File: src/rtl/pipeline_stage_decode_if.sv
//==============================================================================
// Module   : pipeline_stage_decode_if
// Brief    : Fetch, register-file, write-back and decode-result signals of the
//            decode stage, with master (pipeline side) and slave (decode) views.
// Revision : 1.0
//==============================================================================
`default_nettype none

interface pipeline_stage_decode_if #(
  parameter int DATA_WIDTH     = 32,
  parameter int REG_ADDR_WIDTH = 5,
  parameter int PAYLOAD_WIDTH  = 32
);
  logic                      fetchValid;
  logic [DATA_WIDTH-1:0]     fetchProgramCounter;
  logic                      fetchEpoch;
  logic [REG_ADDR_WIDTH-1:0] fetchRs1;
  logic [REG_ADDR_WIDTH-1:0] fetchRs2;
  logic [REG_ADDR_WIDTH-1:0] fetchRd;
  logic                      fetchReadsRs1;
  logic                      fetchReadsRs2;
  logic                      fetchWritesRd;
  logic                      fetchIsLoad;
  logic [PAYLOAD_WIDTH-1:0]  fetchPayload;
  logic                      jumpEnabled;
  logic                      stallOnDecode;
  logic [REG_ADDR_WIDTH-1:0] regReadAddress1;
  logic [REG_ADDR_WIDTH-1:0] regReadAddress2;
  logic [DATA_WIDTH-1:0]     regReadData1;
  logic [DATA_WIDTH-1:0]     regReadData2;
  logic                      writeBackEnabled;
  logic [REG_ADDR_WIDTH-1:0] writeBackAddress;
  logic [DATA_WIDTH-1:0]     writeBackData;
  logic                      decodeValid;
  logic [DATA_WIDTH-1:0]     decodeProgramCounter;
  logic [DATA_WIDTH-1:0]     decodeOperand1;
  logic [DATA_WIDTH-1:0]     decodeOperand2;
  logic [REG_ADDR_WIDTH-1:0] decodeRd;
  logic                      decodeWritesRd;
  logic                      decodeIsLoad;
  logic [PAYLOAD_WIDTH-1:0]  decodePayload;

  modport slave (
    input  fetchValid, fetchProgramCounter, fetchEpoch, fetchRs1, fetchRs2,
           fetchRd, fetchReadsRs1, fetchReadsRs2, fetchWritesRd, fetchIsLoad,
           fetchPayload, jumpEnabled, regReadData1, regReadData2,
           writeBackEnabled, writeBackAddress, writeBackData,
    output stallOnDecode, regReadAddress1, regReadAddress2, decodeValid,
           decodeProgramCounter, decodeOperand1, decodeOperand2, decodeRd,
           decodeWritesRd, decodeIsLoad, decodePayload
  );

  modport master (
    output fetchValid, fetchProgramCounter, fetchEpoch, fetchRs1, fetchRs2,
           fetchRd, fetchReadsRs1, fetchReadsRs2, fetchWritesRd, fetchIsLoad,
           fetchPayload, jumpEnabled, regReadData1, regReadData2,
           writeBackEnabled, writeBackAddress, writeBackData,
    input  stallOnDecode, regReadAddress1, regReadAddress2, decodeValid,
           decodeProgramCounter, decodeOperand1, decodeOperand2, decodeRd,
           decodeWritesRd, decodeIsLoad, decodePayload
  );
endinterface

`default_nettype wire

File: src/rtl/pipeline_stage_decode.sv
//==============================================================================
// Module   : pipeline_stage_decode
// Brief    : Decode stage: operand read with write-back bypass, load-use stall,
//            epoch-based wrong-path squash, one registered result bundle.
// Revision : 1.0
//==============================================================================
`default_nettype none

module pipeline_stage_decode #(
  parameter int DATA_WIDTH     = 32,
  parameter int REG_ADDR_WIDTH = 5,
  parameter int PAYLOAD_WIDTH  = 32
) (
  input  wire logic              clock,
  input  wire logic              reset,
  pipeline_stage_decode_if.slave bus
);

  localparam logic [REG_ADDR_WIDTH-1:0] C_ZERO_REG = '0;

  logic                      epoch_q;
  logic                      valid_q,     valid_d;
  logic [DATA_WIDTH-1:0]     pc_q,        pc_d;
  logic [DATA_WIDTH-1:0]     op1_q,       op1_d;
  logic [DATA_WIDTH-1:0]     op2_q,       op2_d;
  logic [REG_ADDR_WIDTH-1:0] rd_q,        rd_d;
  logic                      writes_rd_q, writes_rd_d;
  logic                      is_load_q,   is_load_d;
  logic [PAYLOAD_WIDTH-1:0]  payload_q,   payload_d;

  logic                  w_accept;
  logic                  w_hazard;
  logic                  w_stall;
  logic [DATA_WIDTH-1:0] w_operand1;
  logic [DATA_WIDTH-1:0] w_operand2;

  assign bus.regReadAddress1 = bus.fetchRs1;
  assign bus.regReadAddress2 = bus.fetchRs2;

  assign w_accept = bus.fetchValid && (bus.fetchEpoch == epoch_q) && !bus.jumpEnabled;

  // Only the registered producer can cause a hazard; a zero destination never writes.
  assign w_hazard = valid_q && is_load_q && writes_rd_q && (rd_q != C_ZERO_REG) &&
                    ((bus.fetchReadsRs1 && (bus.fetchRs1 == rd_q)) ||
                     (bus.fetchReadsRs2 && (bus.fetchRs2 == rd_q)));

  assign w_stall           = w_hazard && w_accept;
  assign bus.stallOnDecode = w_stall;

  always_comb begin
    w_operand1 = '0;
    if (bus.fetchReadsRs1 && (bus.fetchRs1 != C_ZERO_REG)) begin
      if (bus.writeBackEnabled && (bus.writeBackAddress == bus.fetchRs1))
        w_operand1 = bus.writeBackData;
      else
        w_operand1 = bus.regReadData1;
    end
  end

  always_comb begin
    w_operand2 = '0;
    if (bus.fetchReadsRs2 && (bus.fetchRs2 != C_ZERO_REG)) begin
      if (bus.writeBackEnabled && (bus.writeBackAddress == bus.fetchRs2))
        w_operand2 = bus.writeBackData;
      else
        w_operand2 = bus.regReadData2;
    end
  end

  // Bubbles carry all-zero fields so downstream never sees stale data.
  always_comb begin
    valid_d     = 1'b0;
    pc_d        = '0;
    op1_d       = '0;
    op2_d       = '0;
    rd_d        = '0;
    writes_rd_d = 1'b0;
    is_load_d   = 1'b0;
    payload_d   = '0;
    if (w_accept && !w_stall) begin
      valid_d     = 1'b1;
      pc_d        = bus.fetchProgramCounter;
      op1_d       = w_operand1;
      op2_d       = w_operand2;
      rd_d        = bus.fetchRd;
      writes_rd_d = bus.fetchWritesRd && (bus.fetchRd != C_ZERO_REG);
      is_load_d   = bus.fetchIsLoad;
      payload_d   = bus.fetchPayload;
    end
  end

  always_ff @(posedge clock or negedge reset) begin
    if (!reset) begin
      epoch_q     <= 1'b0;
      valid_q     <= 1'b0;
      pc_q        <= '0;
      op1_q       <= '0;
      op2_q       <= '0;
      rd_q        <= '0;
      writes_rd_q <= 1'b0;
      is_load_q   <= 1'b0;
      payload_q   <= '0;
    end else begin
      if (bus.jumpEnabled)
        epoch_q <= ~epoch_q;
      valid_q     <= valid_d;
      pc_q        <= pc_d;
      op1_q       <= op1_d;
      op2_q       <= op2_d;
      rd_q        <= rd_d;
      writes_rd_q <= writes_rd_d;
      is_load_q   <= is_load_d;
      payload_q   <= payload_d;
    end
  end

  assign bus.decodeValid          = valid_q;
  assign bus.decodeProgramCounter = pc_q;
  assign bus.decodeOperand1       = op1_q;
  assign bus.decodeOperand2       = op2_q;
  assign bus.decodeRd             = rd_q;
  assign bus.decodeWritesRd       = writes_rd_q;
  assign bus.decodeIsLoad         = is_load_q;
  assign bus.decodePayload        = payload_q;

endmodule

`default_nettype wire

File: src/flat_wrapper.sv
// flat-port wrapper written by rule: the top's interface ports become plain ports
module pipeline_stage_decode_flat 
#(
  parameter int DATA_WIDTH     = 32,
  parameter int REG_ADDR_WIDTH = 5,
  parameter int PAYLOAD_WIDTH  = 32
)
  (clock, reset, bus_fetchValid, bus_fetchProgramCounter, bus_fetchEpoch, bus_fetchRs1, bus_fetchRs2, bus_fetchRd, bus_fetchReadsRs1, bus_fetchReadsRs2, bus_fetchWritesRd, bus_fetchIsLoad, bus_fetchPayload, bus_jumpEnabled, bus_regReadData1, bus_regReadData2, bus_writeBackEnabled, bus_writeBackAddress, bus_writeBackData, bus_stallOnDecode, bus_regReadAddress1, bus_regReadAddress2, bus_decodeValid, bus_decodeProgramCounter, bus_decodeOperand1, bus_decodeOperand2, bus_decodeRd, bus_decodeWritesRd, bus_decodeIsLoad, bus_decodePayload);
  pipeline_stage_decode_if #(.DATA_WIDTH(DATA_WIDTH), .REG_ADDR_WIDTH(REG_ADDR_WIDTH), .PAYLOAD_WIDTH(PAYLOAD_WIDTH)) bus_i ();
  input  wire logic clock;
  input  wire logic reset;
  input wire logic [$bits(bus_i.fetchValid)-1:0] bus_fetchValid;
  input wire logic [$bits(bus_i.fetchProgramCounter)-1:0] bus_fetchProgramCounter;
  input wire logic [$bits(bus_i.fetchEpoch)-1:0] bus_fetchEpoch;
  input wire logic [$bits(bus_i.fetchRs1)-1:0] bus_fetchRs1;
  input wire logic [$bits(bus_i.fetchRs2)-1:0] bus_fetchRs2;
  input wire logic [$bits(bus_i.fetchRd)-1:0] bus_fetchRd;
  input wire logic [$bits(bus_i.fetchReadsRs1)-1:0] bus_fetchReadsRs1;
  input wire logic [$bits(bus_i.fetchReadsRs2)-1:0] bus_fetchReadsRs2;
  input wire logic [$bits(bus_i.fetchWritesRd)-1:0] bus_fetchWritesRd;
  input wire logic [$bits(bus_i.fetchIsLoad)-1:0] bus_fetchIsLoad;
  input wire logic [$bits(bus_i.fetchPayload)-1:0] bus_fetchPayload;
  input wire logic [$bits(bus_i.jumpEnabled)-1:0] bus_jumpEnabled;
  input wire logic [$bits(bus_i.regReadData1)-1:0] bus_regReadData1;
  input wire logic [$bits(bus_i.regReadData2)-1:0] bus_regReadData2;
  input wire logic [$bits(bus_i.writeBackEnabled)-1:0] bus_writeBackEnabled;
  input wire logic [$bits(bus_i.writeBackAddress)-1:0] bus_writeBackAddress;
  input wire logic [$bits(bus_i.writeBackData)-1:0] bus_writeBackData;
  output wire logic [$bits(bus_i.stallOnDecode)-1:0] bus_stallOnDecode;
  output wire logic [$bits(bus_i.regReadAddress1)-1:0] bus_regReadAddress1;
  output wire logic [$bits(bus_i.regReadAddress2)-1:0] bus_regReadAddress2;
  output wire logic [$bits(bus_i.decodeValid)-1:0] bus_decodeValid;
  output wire logic [$bits(bus_i.decodeProgramCounter)-1:0] bus_decodeProgramCounter;
  output wire logic [$bits(bus_i.decodeOperand1)-1:0] bus_decodeOperand1;
  output wire logic [$bits(bus_i.decodeOperand2)-1:0] bus_decodeOperand2;
  output wire logic [$bits(bus_i.decodeRd)-1:0] bus_decodeRd;
  output wire logic [$bits(bus_i.decodeWritesRd)-1:0] bus_decodeWritesRd;
  output wire logic [$bits(bus_i.decodeIsLoad)-1:0] bus_decodeIsLoad;
  output wire logic [$bits(bus_i.decodePayload)-1:0] bus_decodePayload;
  assign bus_i.fetchValid = bus_fetchValid;
  assign bus_i.fetchProgramCounter = bus_fetchProgramCounter;
  assign bus_i.fetchEpoch = bus_fetchEpoch;
  assign bus_i.fetchRs1 = bus_fetchRs1;
  assign bus_i.fetchRs2 = bus_fetchRs2;
  assign bus_i.fetchRd = bus_fetchRd;
  assign bus_i.fetchReadsRs1 = bus_fetchReadsRs1;
  assign bus_i.fetchReadsRs2 = bus_fetchReadsRs2;
  assign bus_i.fetchWritesRd = bus_fetchWritesRd;
  assign bus_i.fetchIsLoad = bus_fetchIsLoad;
  assign bus_i.fetchPayload = bus_fetchPayload;
  assign bus_i.jumpEnabled = bus_jumpEnabled;
  assign bus_i.regReadData1 = bus_regReadData1;
  assign bus_i.regReadData2 = bus_regReadData2;
  assign bus_i.writeBackEnabled = bus_writeBackEnabled;
  assign bus_i.writeBackAddress = bus_writeBackAddress;
  assign bus_i.writeBackData = bus_writeBackData;
  assign bus_stallOnDecode = bus_i.stallOnDecode;
  assign bus_regReadAddress1 = bus_i.regReadAddress1;
  assign bus_regReadAddress2 = bus_i.regReadAddress2;
  assign bus_decodeValid = bus_i.decodeValid;
  assign bus_decodeProgramCounter = bus_i.decodeProgramCounter;
  assign bus_decodeOperand1 = bus_i.decodeOperand1;
  assign bus_decodeOperand2 = bus_i.decodeOperand2;
  assign bus_decodeRd = bus_i.decodeRd;
  assign bus_decodeWritesRd = bus_i.decodeWritesRd;
  assign bus_decodeIsLoad = bus_i.decodeIsLoad;
  assign bus_decodePayload = bus_i.decodePayload;
  pipeline_stage_decode #(.DATA_WIDTH(DATA_WIDTH), .REG_ADDR_WIDTH(REG_ADDR_WIDTH), .PAYLOAD_WIDTH(PAYLOAD_WIDTH)) u_core (.clock(clock), .reset(reset), .bus(bus_i));
endmodule
File: config.mk
export PLATFORM = asap7
export DESIGN_NAME = pipeline_stage_decode_flat
export DESIGN_NICKNAME = d
export VERILOG_FILES = /design/src/rtl/pipeline_stage_decode_if.sv /design/src/rtl/pipeline_stage_decode.sv /design/src/flat_wrapper.sv
export SDC_FILE = /design/constraint.sdc
export NUM_CORES = 1
export LEC_CHECK = 0
export BUFFER_PORTS_ARGS = -buffer_cell BUFx2_ASAP7_75t_R
export CAP_MARGIN = 0
export CORE_MARGIN = 0.75
export CORE_UTILIZATION = 54
export CORNER = BC
export CTS_CLUSTER_DIAMETER = 8
export DETAILED_ROUTE_END_ITERATION = 6
export PLACE_DENSITY = 0.95
export SLEW_MARGIN = 20
export SYNTH_ARGS = -nofsm -noshare
export SYNTH_HDL_FRONTEND = slang
export SYNTH_SLANG_ARGS = --single-unit
export TNS_END_PERCENT = 50
File: constraint.sdc
# times in ps, capacitances in fF
create_clock -name clock -period 310 [get_ports clock]
set_input_delay 31 -clock clock [delete_from_list [all_inputs] [get_ports clock]]
set_output_delay 31 -clock clock [all_outputs]
set_load 1 [all_outputs]
File: asap7_excerpts/config.mk
# From asap7/config.mk (excerpt)
# The design's config.mk overrides what is set with ?=.
export DONT_USE_CELLS          = *x1p*_ASAP7* *xp*_ASAP7*
export DONT_USE_CELLS          += SDF* ICG*
export IO_PLACER_H             ?= M4
export IO_PLACER_V             ?= M5
export MIN_ROUTING_LAYER       ?= M2
export MIN_CLK_ROUTING_LAYER   ?= M4
export MAX_ROUTING_LAYER       ?= M7
File: asap7_excerpts/tech.lef
# From asap7/lef/asap7_tech_1x_201209.lef (excerpt)
LAYER M2
  TYPE ROUTING ;
  DIRECTION HORIZONTAL ;
  WIDTH 0.018 ;
  PITCH 0.045 0.036 ;
END M2
LAYER M3
  TYPE ROUTING ;
  DIRECTION VERTICAL ;
  PITCH 0.036 ;
  WIDTH 0.018 ;
END M3
LAYER M4
  TYPE ROUTING ;
  DIRECTION HORIZONTAL ;
  PITCH 0.048 ;
  WIDTH 0.024 ;
END M4
LAYER M5
  TYPE ROUTING ;
  DIRECTION VERTICAL ;
  PITCH 0.048 ;
  WIDTH 0.024 ;
END M5
LAYER M6
  TYPE ROUTING ;
  DIRECTION HORIZONTAL ;
  PITCH 0.064 ;
  WIDTH 0.032 ;
END M6
LAYER M7
  TYPE ROUTING ;
  DIRECTION VERTICAL ;
  PITCH 0.064 ;
  WIDTH 0.032 ;
  TYPE ROUTING ;
  DIRECTION VERTICAL ;
END M7
# From asap7/lef/asap7sc7p5t_28_R_1x_220121a.lef (excerpt)
SITE asap7sc7p5t
  CLASS CORE ;
  SIZE 0.054 BY 0.270 ;
END asap7sc7p5t
File: asap7_excerpts/setRC.tcl
# From asap7/setRC.tcl (excerpt)
# Resistance in kohm and capacitance in fF, per um of wire. Final timing uses extracted values instead.
set_layer_rc -layer M2 -resistance 4.62311E-02 -capacitance 1.84542E-01
set_layer_rc -layer M3 -resistance 3.63251E-02 -capacitance 1.53955E-01
set_layer_rc -layer M4 -resistance 2.03083E-02 -capacitance 1.89434E-01
set_layer_rc -layer M5 -resistance 1.93005E-02 -capacitance 1.71593E-01
set_layer_rc -layer M6 -resistance 1.18619E-02 -capacitance 1.76146E-01
set_layer_rc -layer M7 -resistance 1.25311E-02 -capacitance 1.47030E-01
set_wire_rc -signal -resistance 3.23151E-02 -capacitance 1.73323E-01
set_wire_rc -clock -resistance 5.13971E-02 -capacitance 1.44549E-01
File: asap7_excerpts/cells.lib
/* Parts of the Liberty data used for synthesis and timing (excerpt, values as in the source).
   Cells: for some kinds of gate, the type with the most instances after synthesis (run 1). It also
   covers part of the worst setup path after synthesis (run 1). Delay tables are given for some arcs
   of that path. Units and nominal conditions, the same in each file, are given once. Everything
   else is left out. */
/* asap7/lib/NLDM/asap7sc7p5t_INVBUF_RVT_FF_nldm_220122.lib.gz */
library (asap7sc7p5t_INVBUF_RVT_FF_nldm_211120) {
  delay_model : table_lookup;
  capacitive_load_unit (1,ff);
  leakage_power_unit : "1pW";
  time_unit : "1ps";
  voltage_unit : "1V";
  input_threshold_pct_fall : 50;
  input_threshold_pct_rise : 50;
  nom_temperature : 0;
  nom_voltage : 0.77;
  output_threshold_pct_fall : 50;
  output_threshold_pct_rise : 50;
  slew_lower_threshold_pct_fall : 10;
  slew_lower_threshold_pct_rise : 10;
  slew_upper_threshold_pct_fall : 90;
  slew_upper_threshold_pct_rise : 90;
  operating_conditions (PVT_0P77V_0C) {
    process : 1;
    temperature : 0;
    voltage : 0.77;
  }
  lu_table_template (delay_template_7x7_x1) {
    variable_1 : input_net_transition;
    variable_2 : total_output_net_capacitance;
  }
  cell (BUFx12f_ASAP7_75t_R) {
    area : 0.26244;
    pin (Y) {
      direction : output;
      function : "A";
      timing () {
        related_pin : "A";
        timing_sense : positive_unate;
        timing_type : combinational;
        cell_rise (delay_template_7x7_x1) {
          index_1 ("5, 10, 20, 40, 80, 160, 320");
          index_2 ("5.76, 11.52, 23.04, 46.08, 92.16, 184.32, 368.64");
          values ( \
            "11.7695, 13.6289, 16.8438, 22.693, 33.9706, 56.3319, 100.961", \
            "13.2901, 15.1454, 18.3575, 24.2125, 35.4957, 57.8589, 102.44", \
            "15.7783, 17.655, 20.8807, 26.7487, 38.0435, 60.4112, 105.031", \
            "19.1883, 21.0962, 24.3763, 30.2871, 41.639, 64.019, 108.627", \
            "23.5832, 25.5927, 28.9187, 34.8112, 46.1412, 68.6625, 113.301", \
            "29.0419, 31.2327, 34.75, 40.7354, 52.1633, 74.497, 118.995", \
            "35.1259, 37.5945, 41.4923, 47.8605, 59.261, 81.5759, 126.105" \
          );
        }
      }
    }
    pin (A) {
      direction : input;
      capacitance : 2.60175;
      rise_capacitance : 2.60175;
      fall_capacitance : 2.59691;
    }
  }
  cell (BUFx2_ASAP7_75t_R) {
    area : 0.0729;
    leakage_power () {
      value : 86.9786;
    }
    pin (Y) {
      direction : output;
      function : "A";
    }
    pin (A) {
      direction : input;
      capacitance : 0.577042;
      rise_capacitance : 0.577042;
      fall_capacitance : 0.576706;
    }
  }
  cell (INVx1_ASAP7_75t_R) {
    area : 0.04374;
    leakage_power () {
      value : 32.6162;
    }
    pin (Y) {
      direction : output;
      function : "!A";
    }
    pin (A) {
      direction : input;
      capacitance : 0.683716;
      rise_capacitance : 0.683678;
      fall_capacitance : 0.683716;
    }
  }
}
/* asap7/lib/NLDM/asap7sc7p5t_OA_RVT_FF_nldm_211120.lib.gz */
library (asap7sc7p5t_OA_RVT_FF_nldm_211120) {
  cell (OA211x2_ASAP7_75t_R) {
    area : 0.11664;
    leakage_power () {
      value : 109.87;
    }
    pin (Y) {
      direction : output;
      function : "(A1 * B * C) + (A2 * B * C)";
    }
    pin (A1) {
      direction : input;
      capacitance : 0.541166;
      rise_capacitance : 0.536639;
      fall_capacitance : 0.541166;
    }
    pin (A2) {
      direction : input;
      capacitance : 0.570419;
      rise_capacitance : 0.570067;
      fall_capacitance : 0.570419;
    }
    pin (B) {
      direction : input;
      capacitance : 0.437017;
      rise_capacitance : 0.437017;
      fall_capacitance : 0.430291;
    }
    pin (C) {
      direction : input;
      capacitance : 0.447261;
      rise_capacitance : 0.447261;
      fall_capacitance : 0.439142;
    }
  }
}
/* asap7/lib/NLDM/asap7sc7p5t_SEQ_RVT_FF_nldm_220123.lib */
library (asap7sc7p5t_SEQ_RVT_FF_nldm_220123) {
  lu_table_template (delay_template_7x7) {
    variable_1 : input_net_transition;
    variable_2 : total_output_net_capacitance;
  }
  cell (DFFASRHQNx1_ASAP7_75t_R) {
    area : 0.37908;
    leakage_power () {
      value : 190.671;
    }
    pin (QN) {
      direction : output;
      function : "IQN";
      timing () {
        related_pin : "CLK";
        timing_sense : non_unate;
        timing_type : rising_edge;
        cell_fall (delay_template_7x7) {
          index_1 ("5, 10, 20, 40, 80, 160, 320");
          index_2 ("0.72, 1.44, 2.88, 5.76, 11.52, 23.04, 46.08");
          values ( \
            "36.5224, 40.4407, 46.7566, 56.3899, 71.9257, 99.6584, 153.253", \
            "38.0546, 41.9779, 48.2945, 57.9249, 73.4601, 101.169, 154.744", \
            "40.8568, 44.7739, 51.0991, 60.73, 76.2625, 103.966, 157.508", \
            "45.0069, 48.9207, 55.2367, 64.8754, 80.4174, 108.155, 161.747", \
            "50.5199, 54.4289, 60.7485, 70.3828, 85.9414, 113.695, 167.257", \
            "57.7569, 61.6462, 67.9493, 77.5765, 93.1119, 120.851, 174.49", \
            "66.8251, 70.6945, 76.9778, 86.5942, 102.135, 129.85, 183.41" \
          );
        }
      }
    }
    pin (CLK) {
      direction : input;
      capacitance : 0.503152;
      rise_capacitance : 0.503152;
      fall_capacitance : 0.502958;
    }
    pin (D) {
      direction : input;
      capacitance : 0.623429;
      rise_capacitance : 0.623429;
      fall_capacitance : 0.620511;
    }
    pin (RESETN) {
      direction : input;
      capacitance : 0.802909;
      rise_capacitance : 0.802909;
      fall_capacitance : 0.800303;
    }
    pin (SETN) {
      direction : input;
      capacitance : 1.16446;
      rise_capacitance : 1.16211;
      fall_capacitance : 1.16446;
    }
    ff (IQN,IQNN) {
      clear : "!SETN";
      clocked_on : "CLK";
      next_state : "!D";
      preset : "!RESETN";
    }
  }
}
# [Yosys cells after proc, flatten, opt, wreduce, memory -nomap -nowiden]
# Cells that the tools add are included.
# Widths: inputs -> output; s select.
[classes] muxes=12 bitwise=1 eq_ne=5 reduce_logical=22
[ops] cell="$mux 32" n=8
[ops] cell="$eq 5x5->1" n=4
[ops] cell="$reduce_bool 5->1" n=4
[ops] cell="$logic_and 1x1->1" n=15
[ops] cell="$mux 5" n=1
[ops] cell="$mux 1" n=3
[ops] cell="$logic_not 1->1" n=2
[ops] cell="$eq 1x1->1" n=1
[ops] cell="$logic_or 1x1->1" n=1
[ops] cell="$not 1->1" n=1
[word_totals] wordCells=49 regBits=137 out_inout_bits=147

# [Logic depth before layout (Yosys ltp)]
# Gate-level depths: netlist (run 1).
[depth] depth_word=8 ltp_mapped=6

# [Least setup slack after synthesis (run 1)]
# OpenSTA, ideal clock, no wires.
[synth_path] path_type="register to output" from="register u_core.rd_q[3], in the netlist u_core.bus.decodeRd[3]" to="output port bus_stallOnDecode" setup_slack_ps=95.6 stages_incl_launch_ff=7 t_arrival_ps=183.4 path_buffers=2 required_ps=279.0 path_cell_list="DFFASRHQNx1 XOR2x2 AND4x1 AO32x2 BUFx12f BUFx12f AND3x2"
[synth_via] elab_chain_cells=5 elab_cells_between_ends=9 classes_between="2 x eq/ne; 7 x reduce/logical"
[synth_rtl] element="from (decl)" line_no="pipeline_stage_decode.sv:26" text="logic [REG_ADDR_WIDTH-1:0] rd_q, rd_d;"
[synth_rtl] element="from (signal assigned)" line_no="pipeline_stage_decode.sv:110" text="rd_q <= rd_d;"
[synth_rtl] element="$eq 5x5->1 (on tied branches)" line_no="pipeline_stage_decode.sv:44, pipeline_stage_decode.sv:45"
[synth_rtl] element="$logic_and 1x1->1 (on tied branches)" line_no="pipeline_stage_decode.sv:44, pipeline_stage_decode.sv:45"
[synth_rtl] element="$logic_or 1x1->1" line_no="pipeline_stage_decode.sv:44" text="((bus.fetchReadsRs1 && (bus.fetchRs1 == rd_q)) ||"
[synth_rtl] element="$logic_and 1x1->1 *" line_no="pipeline_stage_decode.sv:43" text="assign w_hazard = valid_q && is_load_q && writes_rd_q && (rd_q != C_ZERO_REG) &&"
[synth_rtl] element="$logic_and 1x1->1 *" line_no="pipeline_stage_decode.sv:47" text="assign w_stall = w_hazard && w_accept;"
[synth_rtl] element="to (decl)" line_no="flat_wrapper.sv:29" text="output wire logic [$bits(bus_i.stallOnDecode)-1:0] bus_stallOnDecode;"
# Every way passes the cells marked *; elsewhere a longest branch is shown, timed or not.

# [Worst setup path in the final report (run 1)]
[layout_path] from="register u_core.rd_q[0], in the netlist u_core.bus.decodeRd[0]" to="output port bus_stallOnDecode"
# The elaborated chain is that of the path after synthesis.

# [Cells and area after synthesis (run 1), for the excerpt's cell types]
[synth_cell_usage] cell="INVx1" n=170 total_area_um2=7.436
[synth_cell_usage] cell="DFFASRHQNx1" n=137 total_area_um2=51.934
[synth_cell_usage] cell="BUFx2" n=72 total_area_um2=5.249
[synth_cell_usage] cell="OA211x2" n=71 total_area_um2=8.281
[synth_cell_usage] cell="BUFx12f" n=6 total_area_um2=1.575
[synth_cell_usage] cell="other types (21)" n=239 total_area_um2=32.207
[synth_cell_usage] cell="total" n=695 total_area_um2=106.682

# [Worst setup path after synthesis (run 1), arc by arc]
# OpenSTA, ideal clock, no wires.
[synth_path_start] path_type="register to output" launch_clk_at_ps=0.0
[synth_path_arcs] cell="DFFASRHQNx1" pins="CLK to QN" edges="rise to fall" in_slew_ps=0.0 output_load_fF=3.40 cell_delay_ps=47.0 out_arrival_ps=47.0
[synth_path_arcs] cell="XOR2x2" pins="B to Y" edges="fall to rise" in_slew_ps=29.3 output_load_fF=0.63 cell_delay_ps=28.9 out_arrival_ps=75.9
[synth_path_arcs] cell="AND4x1" pins="D to Y" edges="rise to rise" in_slew_ps=7.0 output_load_fF=1.59 cell_delay_ps=25.2 out_arrival_ps=101.1
[synth_path_arcs] cell="AO32x2" pins="B1 to Y" edges="rise to rise" in_slew_ps=15.6 output_load_fF=3.30 cell_delay_ps=27.9 out_arrival_ps=129.0
[synth_path_arcs] cell="BUFx12f" pins="A to Y" edges="rise to rise" in_slew_ps=16.7 output_load_fF=17.80 cell_delay_ps=18.6 out_arrival_ps=147.6
[synth_path_arcs] cell="BUFx12f" pins="A to Y" edges="rise to rise" in_slew_ps=14.2 output_load_fF=9.24 cell_delay_ps=15.5 out_arrival_ps=163.0
[synth_path_arcs] cell="AND3x2" pins="B to Y" edges="rise to rise" in_slew_ps=9.2 output_load_fF=1.00 cell_delay_ps=20.4 out_arrival_ps=183.4
[synth_capture] t_arrival_ps=183.4 required_ps=279.0 setup_slack_ps=95.6

==> out/results.txt, run 1 <==
Outcome: finished clean
Post-synth cell types: 26
Share of layout cells above drive strength 1: 55.13%
DP HPWL: 2080 um
CP max stage cell: DFFASRHQNx1
WL final: 3823 um
Register area share after synthesis: 48.68%
HP Start: bus_fetchPayload[23]
Mapped cell area: 106.7 um2
Dpl cells: 1209
Die area: 242.0 um2
Layout Nets: 1619
R2R setup slack: 41 ps
Hold path endpoint: u_core.bus.decodePayload[23]
Peak supply drop: 5847 uV
WL M3: 2074 um
Syn Area/Cell: 0.1535 um2
DR vias/cell: 7.080
Setup Buffers After CTS: 0
Hold Fails Final Rpt: 0
Largest net degree at the start of global routing: 73
DIE HEIGHT: 15.56 um
Worst r2r src: u_core.bus.decodeRd[0]
1st-iter DRT viols: 349
CP bufs+invs: 1
Worst hold path type: input port to flop
Critical R2R Capture: u_core.bus.decodeOperand2[18]
Critical path class: flop to output pin
Sink Count: 137
Max-Slew Margin vs Limit: 31.62%
CP Cell Sequence: XOR2x2 -> AND4x1 -> AO32x2 -> AND3x2 -> BUFx2
Top Layer Used: M7
Root Buffer: BUFx4
Register bit total from synthesis: 137
Post-CTS resize count: 0
Setup TNS: 0 ps
Tot Pwr: 1683 uW
Pre-antenna DRT Iters: 6
CTS H-tree depth: 4
Setup WS post-layout: 40.25 ps
Clock Skew: 3.822 ps
I/O Buffers: 336
Reg2reg path depth: 6
Slowest stage delay, CP: 54 ps
Initial core utilization: 55.18%
WL M4: 606 um
Maxcap violations: 0
Via count: 10930
Place WS: 78.13 ps
Die W: 15.56 um
Crit path launch type: flop
Required time worst endpoint: 279 ps
Setup crit end kind: output pin
Overflow after GRT: 0
Synthesis-to-finish area growth: 53.81%
Placer congestion estimate: 0.6046
Latest clock arrival within the worst-skew pair: 62 ps
# setup viols final: 0
WHS Path Cells: 3
M2 wire length: 921 um
RSZ-0062 raised after global routing: no
Mapped Cells: 695
CTS tree: done
Ys Warns: 1
Vias in the first global route: 10130
Slew @ Worst Pin: 218.8 ps
CTS clk-pin slew, worst paths: 13 ps
Worst-path fanout max: 4
Commonest non-fill, non-tap cell in the layout: BUFx2
Final Instance Count excl. Fillers: 1544
Routed Antenna Nets: 0
Max Root-Sink Buffers: 2
Leak: 0.07466 uW
Synth area leader: DFFASRHQNx1
Number of hold buffers added after CTS: 249
Cell family with most CP delay: flip-flops
Gr usage total: 17.93%
FMAX: 3707 MHz
Core area: 193.3 um2
Final period utilization: 87.02%
Synth top area share: 48.68%
Largest cells by area after synthesis: DFFASRHQNx1 (49%), AOI221x1 (12%), OA211x2 (7.8%), OAI21x1 (7.0%), INVx1 (7.0%)
Row count: 51
CTS Buf Count: 17
Minimum clock period: 269.8 ps
Antenna diodes: 0
Num ports: 337
Cell Pwr Density: 10260 nW/um2
DRC Markers: 0
First-pass GRT wire length: 5432 um
Critical path arrival: 239 ps
Commonest non-fill, non-tap cells in the layout: BUFx2 (638), INVx1 (170), DFFASRHQNx1 (137), TIEHIx1 (137), OA211x2 (71)
Max-slew violation count: 0
WL per Instance: 2.476 um
[area by class of cell]
cell class / count / area (um2)
Sequential cell: 137 / 51.93
Timing Repair Buffer: 658 / 48.61
Inverter: 170 / 7.436
Clock buffer: 18 / 3.601
Tie cell: 137 / 5.992
Fill cell: 574 / 29.25
Clock inverter: 14 / 2.974
Tap cell: 102 / 2.974
Multi-Input combinational cell: 308 / 40.56
[registers in the layout, summed over array words and instances (netlist names)]
| signal | flops |
|---|---|
| u_core.bus.decodeOperand2 | 32 |
| u_core.bus.decodeIsLoad | 1 |
| u_core.bus.decodeValid | 1 |
| u_core.bus.decodeProgramCounter | 32 |
| u_core.epoch_q | 1 |
| u_core.bus.decodeOperand1 | 32 |
| u_core.bus.decodeWritesRd | 1 |
| u_core.bus.decodeRd | 5 |
| u_core.bus.decodePayload | 32 |
[power breakdown]
group          switching (uW)  internal, uW
logic                     242           240
clock network             338           365
registers                23.0           476
[through the flow]
step           hold slack (ps)  util, %  cell area [um2]
2_1_floorplan            14.10        -            112.6
4_1_cts                 -10.74    82.84            160.1
3_3_place_gp             47.31    70.05            135.4
5_1_grt                -0.6648    84.87            164.1
3_5_place_dp             47.82    70.05            135.4
6_report                 2.231    84.87            164.1
[worst max path at each step]
stage	from	endpoint	slack (ps)	depth (start not counted)
after floorplan	u_core.bus.decodeRd[3]	bus_stallOnDecode	96	6
after global placement	u_core.bus.decodeRd[2]	u_core.bus.decodeOperand2[18]	84	5
after detailed placement	u_core.bus.decodeRd[2]	u_core.bus.decodeOperand2[19]	78	5
after CTS	u_core.bus.decodeRd[4]	bus_stallOnDecode	41	4
after global routing	u_core.bus.decodeRd[0]	bus_stallOnDecode	35	4
final	u_core.bus.decodeRd[0]	bus_stallOnDecode	40	5
[routing by layer]
layer  track usage, %  up-vias
M1                  -     3672
M2              32.07     5625
M3              40.47     1377
M4              8.129      254
M5              6.557        2
M6            0.02626        2
M7             0.1876        -
[cells in the mapped netlist]
cell / number
INVx1: 170
AOI221x1: 64
TIEHIx1: 1
NOR2x1: 1
AND3x2: 1
BUFx2: 72
NAND3x1: 2
OA21x2: 4
OR2x2: 1
AND4x1: 2
OR5x1: 2
OR3x1: 65
OR4x1: 3
AO32x2: 1
AND2x2: 1
AND3x1: 1
BUFx3: 1
NAND2x1: 2
OAI21x1: 64
AND5x1: 1
BUFx12f: 6
XNOR2x2: 3
DFFASRHQNx1: 137
AOI22x1: 1
OA211x2: 71
XOR2x2: 18
[worst min-delay path, cell delays in order]
cell and delay [ps]:
BUFx2 10, BUFx2 12, OA211x2 23
[cells by family (layout without fill, tap and decap cells)]
group           count (synthesis)  after routing  synth area share, %
simple gates                   82             82                7.025
flops                         137            137                48.68
buf+inv                       249            860                13.45
other cells                     1            137              0.04100
compound gates                205            205                27.65
xor+xnor                       21             21                3.157
(Power assumes the default switching activity.)
==> run 2, diff against run 1 <==
--- a/config.mk
+++ b/config.mk
@@ -12,6 +12,7 @@
 export CORNER = BC
 export CTS_CLUSTER_DIAMETER = 8
 export DETAILED_ROUTE_END_ITERATION = 6
+export HOLD_SLACK_MARGIN = 12.0
 export PLACE_DENSITY = 0.95
 export SLEW_MARGIN = 20
 export SYNTH_ARGS = -nofsm -noshare
==> out/results.txt, run 2 (same netlist as run 1, synthesis figures left out) <==
Max-Slew Margin vs Limit: 35.11%
Leak: 0.08316 uW
Critical path arrival: 247 ps
Largest net degree at the start of global routing: 73
M2 Track Usage GR: 32.12%
Num ports: 337
Cell Pwr Density: 10040 nW/um2
Initial core utilization: 55.18%
Setup TNS: 0 ps
Max Root-Sink Buffers: 2
Setup Buffers After CTS: 0
Die W: 15.56 um
WL final: 4667 um
Slew @ Worst Pin: 207.7 ps
M3 usage: 39.21%
Commonest non-fill, non-tap cells in the layout: BUFx2 (814), INVx1 (170), DFFASRHQNx1 (137), TIEHIx1 (137), OA211x2 (71)
Placer congestion estimate: 0.6046
CTS Buf Count: 17
Vias in the first global route: 10070
Max-slew violation count: 0
Clock power share: 40.3%
# setup viols final: 0
Dpl cell area: 135.4 um2
Comb pwr share: 31.5%
Net switching power: 648.0 uW
Sw Share: 36.47%
Hold Fails Final Rpt: 0
Slowest stage delay, CP: 56 ps
Die area: 242.0 um2
Final period utilization: 89.78%
Global route hottest layer: M3
Via count: 12560
Setup crit end kind: output pin
Commonest non-fill, non-tap cell in the layout: BUFx2
CTS tree: done
CP bufs+invs: 1
Crit path launch type: flop
Fill cell count: 528
Minimum clock period: 278.3 ps
DP HPWL: 2080 um
Cell family with most CP delay: flip-flops
I/O Buffers: 336
DRC Markers: 0
Worst-path fanout max: 4
Share of layout cells above drive strength 1: 60.01%
P_int: 1129 uW
Maxcap violations: 0
Peak supply drop: 7505 uV
GRT M4 Usage: 7.870%
Synthesis-to-finish area growth: 65.83%
Clock Skew: 5.755 ps
Overflow after GRT: 0
Routed Antenna Nets: 0
CP Cell Sequence: XOR2x2 -> AND4x1 -> AO32x2 -> AND3x2 -> BUFx2
Required time worst endpoint: 279 ps
Antenna diodes: 0
Root Buffer: BUFx4
Sink Count: 137
Outcome: finished clean
1st-iter DRT viols: 361
Core area: 193.3 um2
R2R setup slack: 37 ps
Row count: 51
Final std cell area, no fill: 176.9 um2
Layout Nets: 1795
Critical path class: flop to output pin
Pre-antenna DRT Iters: 4
CP max stage cell: DFFASRHQNx1
First-pass GRT wire length: 5346 um
Latest clock arrival within the worst-skew pair: 64 ps
DR vias/cell: 7.305
WL per Instance: 2.713 um
Flop pwr share: 28.2%
Worst hold path type: input port to async pin
CTS H-tree depth: 4
DIE HEIGHT: 15.56 um
RSZ-0062 raised after global routing: no
CTS clk-pin slew, worst paths: 15 ps
Gr usage total: 17.62%
FMAX: 3593 MHz
-- run 2: cell count changes in the layout (fill, tap and decap cells not counted) --
cell,previous run,this run
BUFx2,638,814
-- run 2: cell type report --
type / instances / area [um2] / area share [%]
clock buffers: 18 / 3.601 / 2.036
clock inverters: 14 / 2.974 / 1.681
inverters: 170 / 7.436 / 4.203
multi-input cells: 308 / 40.56 / 22.93
flip-flops and latches: 137 / 51.93 / 29.36
well taps: 102 / 2.974 / 1.681
tie cells: 137 / 5.992 / 3.387
repair buffers: 834 / 61.44 / 34.73
-- run 2: path summary, 6_finish.rpt --
kind	startpoint	end	cells past startpoint
max in group asynchronous	reset	u_core.bus.decodeOperand1[7]	4
worst max-delay path	u_core.bus.decodeRd[2]	bus_stallOnDecode	5
worst min register to register	u_core.epoch_q	u_core.epoch_q	2
worst max register to register	u_core.bus.decodeRd[2]	u_core.bus.decodeOperand1[7]	6
worst min-delay path	reset	u_core.bus.decodePayload[13]	3
min in group clock	bus_fetchProgramCounter[23]	u_core.bus.decodeProgramCounter[23]	4
-- run 2: worst register-to-register path, stage by stage, from the launching register on --
cell and delay, ps:
DFFASRHQNx1 56, XOR2x2 34, AND4x1 27, AO32x2 27
BUFx3 48, AOI221x1 50, BUFx2 22
-- run 2: routing by layer --
layer / vias to the layer above / wire length (um) / share of wire [%]
M1: 4024 / - / -
M6: 2 / 0 / 0
M7: - / 4 / 0.086
M5: 2 / 373 / 8.0
M4: 363 / 737 / 16
M2: 6402 / 1051 / 23
M3: 1771 / 2500 / 54
-- run 2: repair_timing --
action / CTS / global route
hold buffers: 252 / 227
resized for setup: 0 / 0
hold endpoints to repair: 199 / 178
-- run 2: metrics by stage --
step	setup WS, ps	hold WS, ps	std cells	util (%)	power [uW]
6_report	31.69	8.986	1720	91.51	1777
2_1_floorplan	95.56	14.10	831	-	737.9
3_3_place_gp	83.71	47.31	1209	70.05	877.7
5_1_grt	30.05	11.17	1720	91.51	1803
3_5_place_dp	78.13	47.82	1209	70.05	883.0
4_1_cts	41.22	-13.84	1493	82.95	1635
-- run 2: power groups by stage --
stage	sequential [uW]	clock [uW]	combinational (uW)
2_1_floorplan	503	0	235
3_3_place_gp	505	0	373
3_5_place_dp	506	0	377
4_1_cts	496	692	447
5_1_grt	502	730	571
6_report	501	716	559
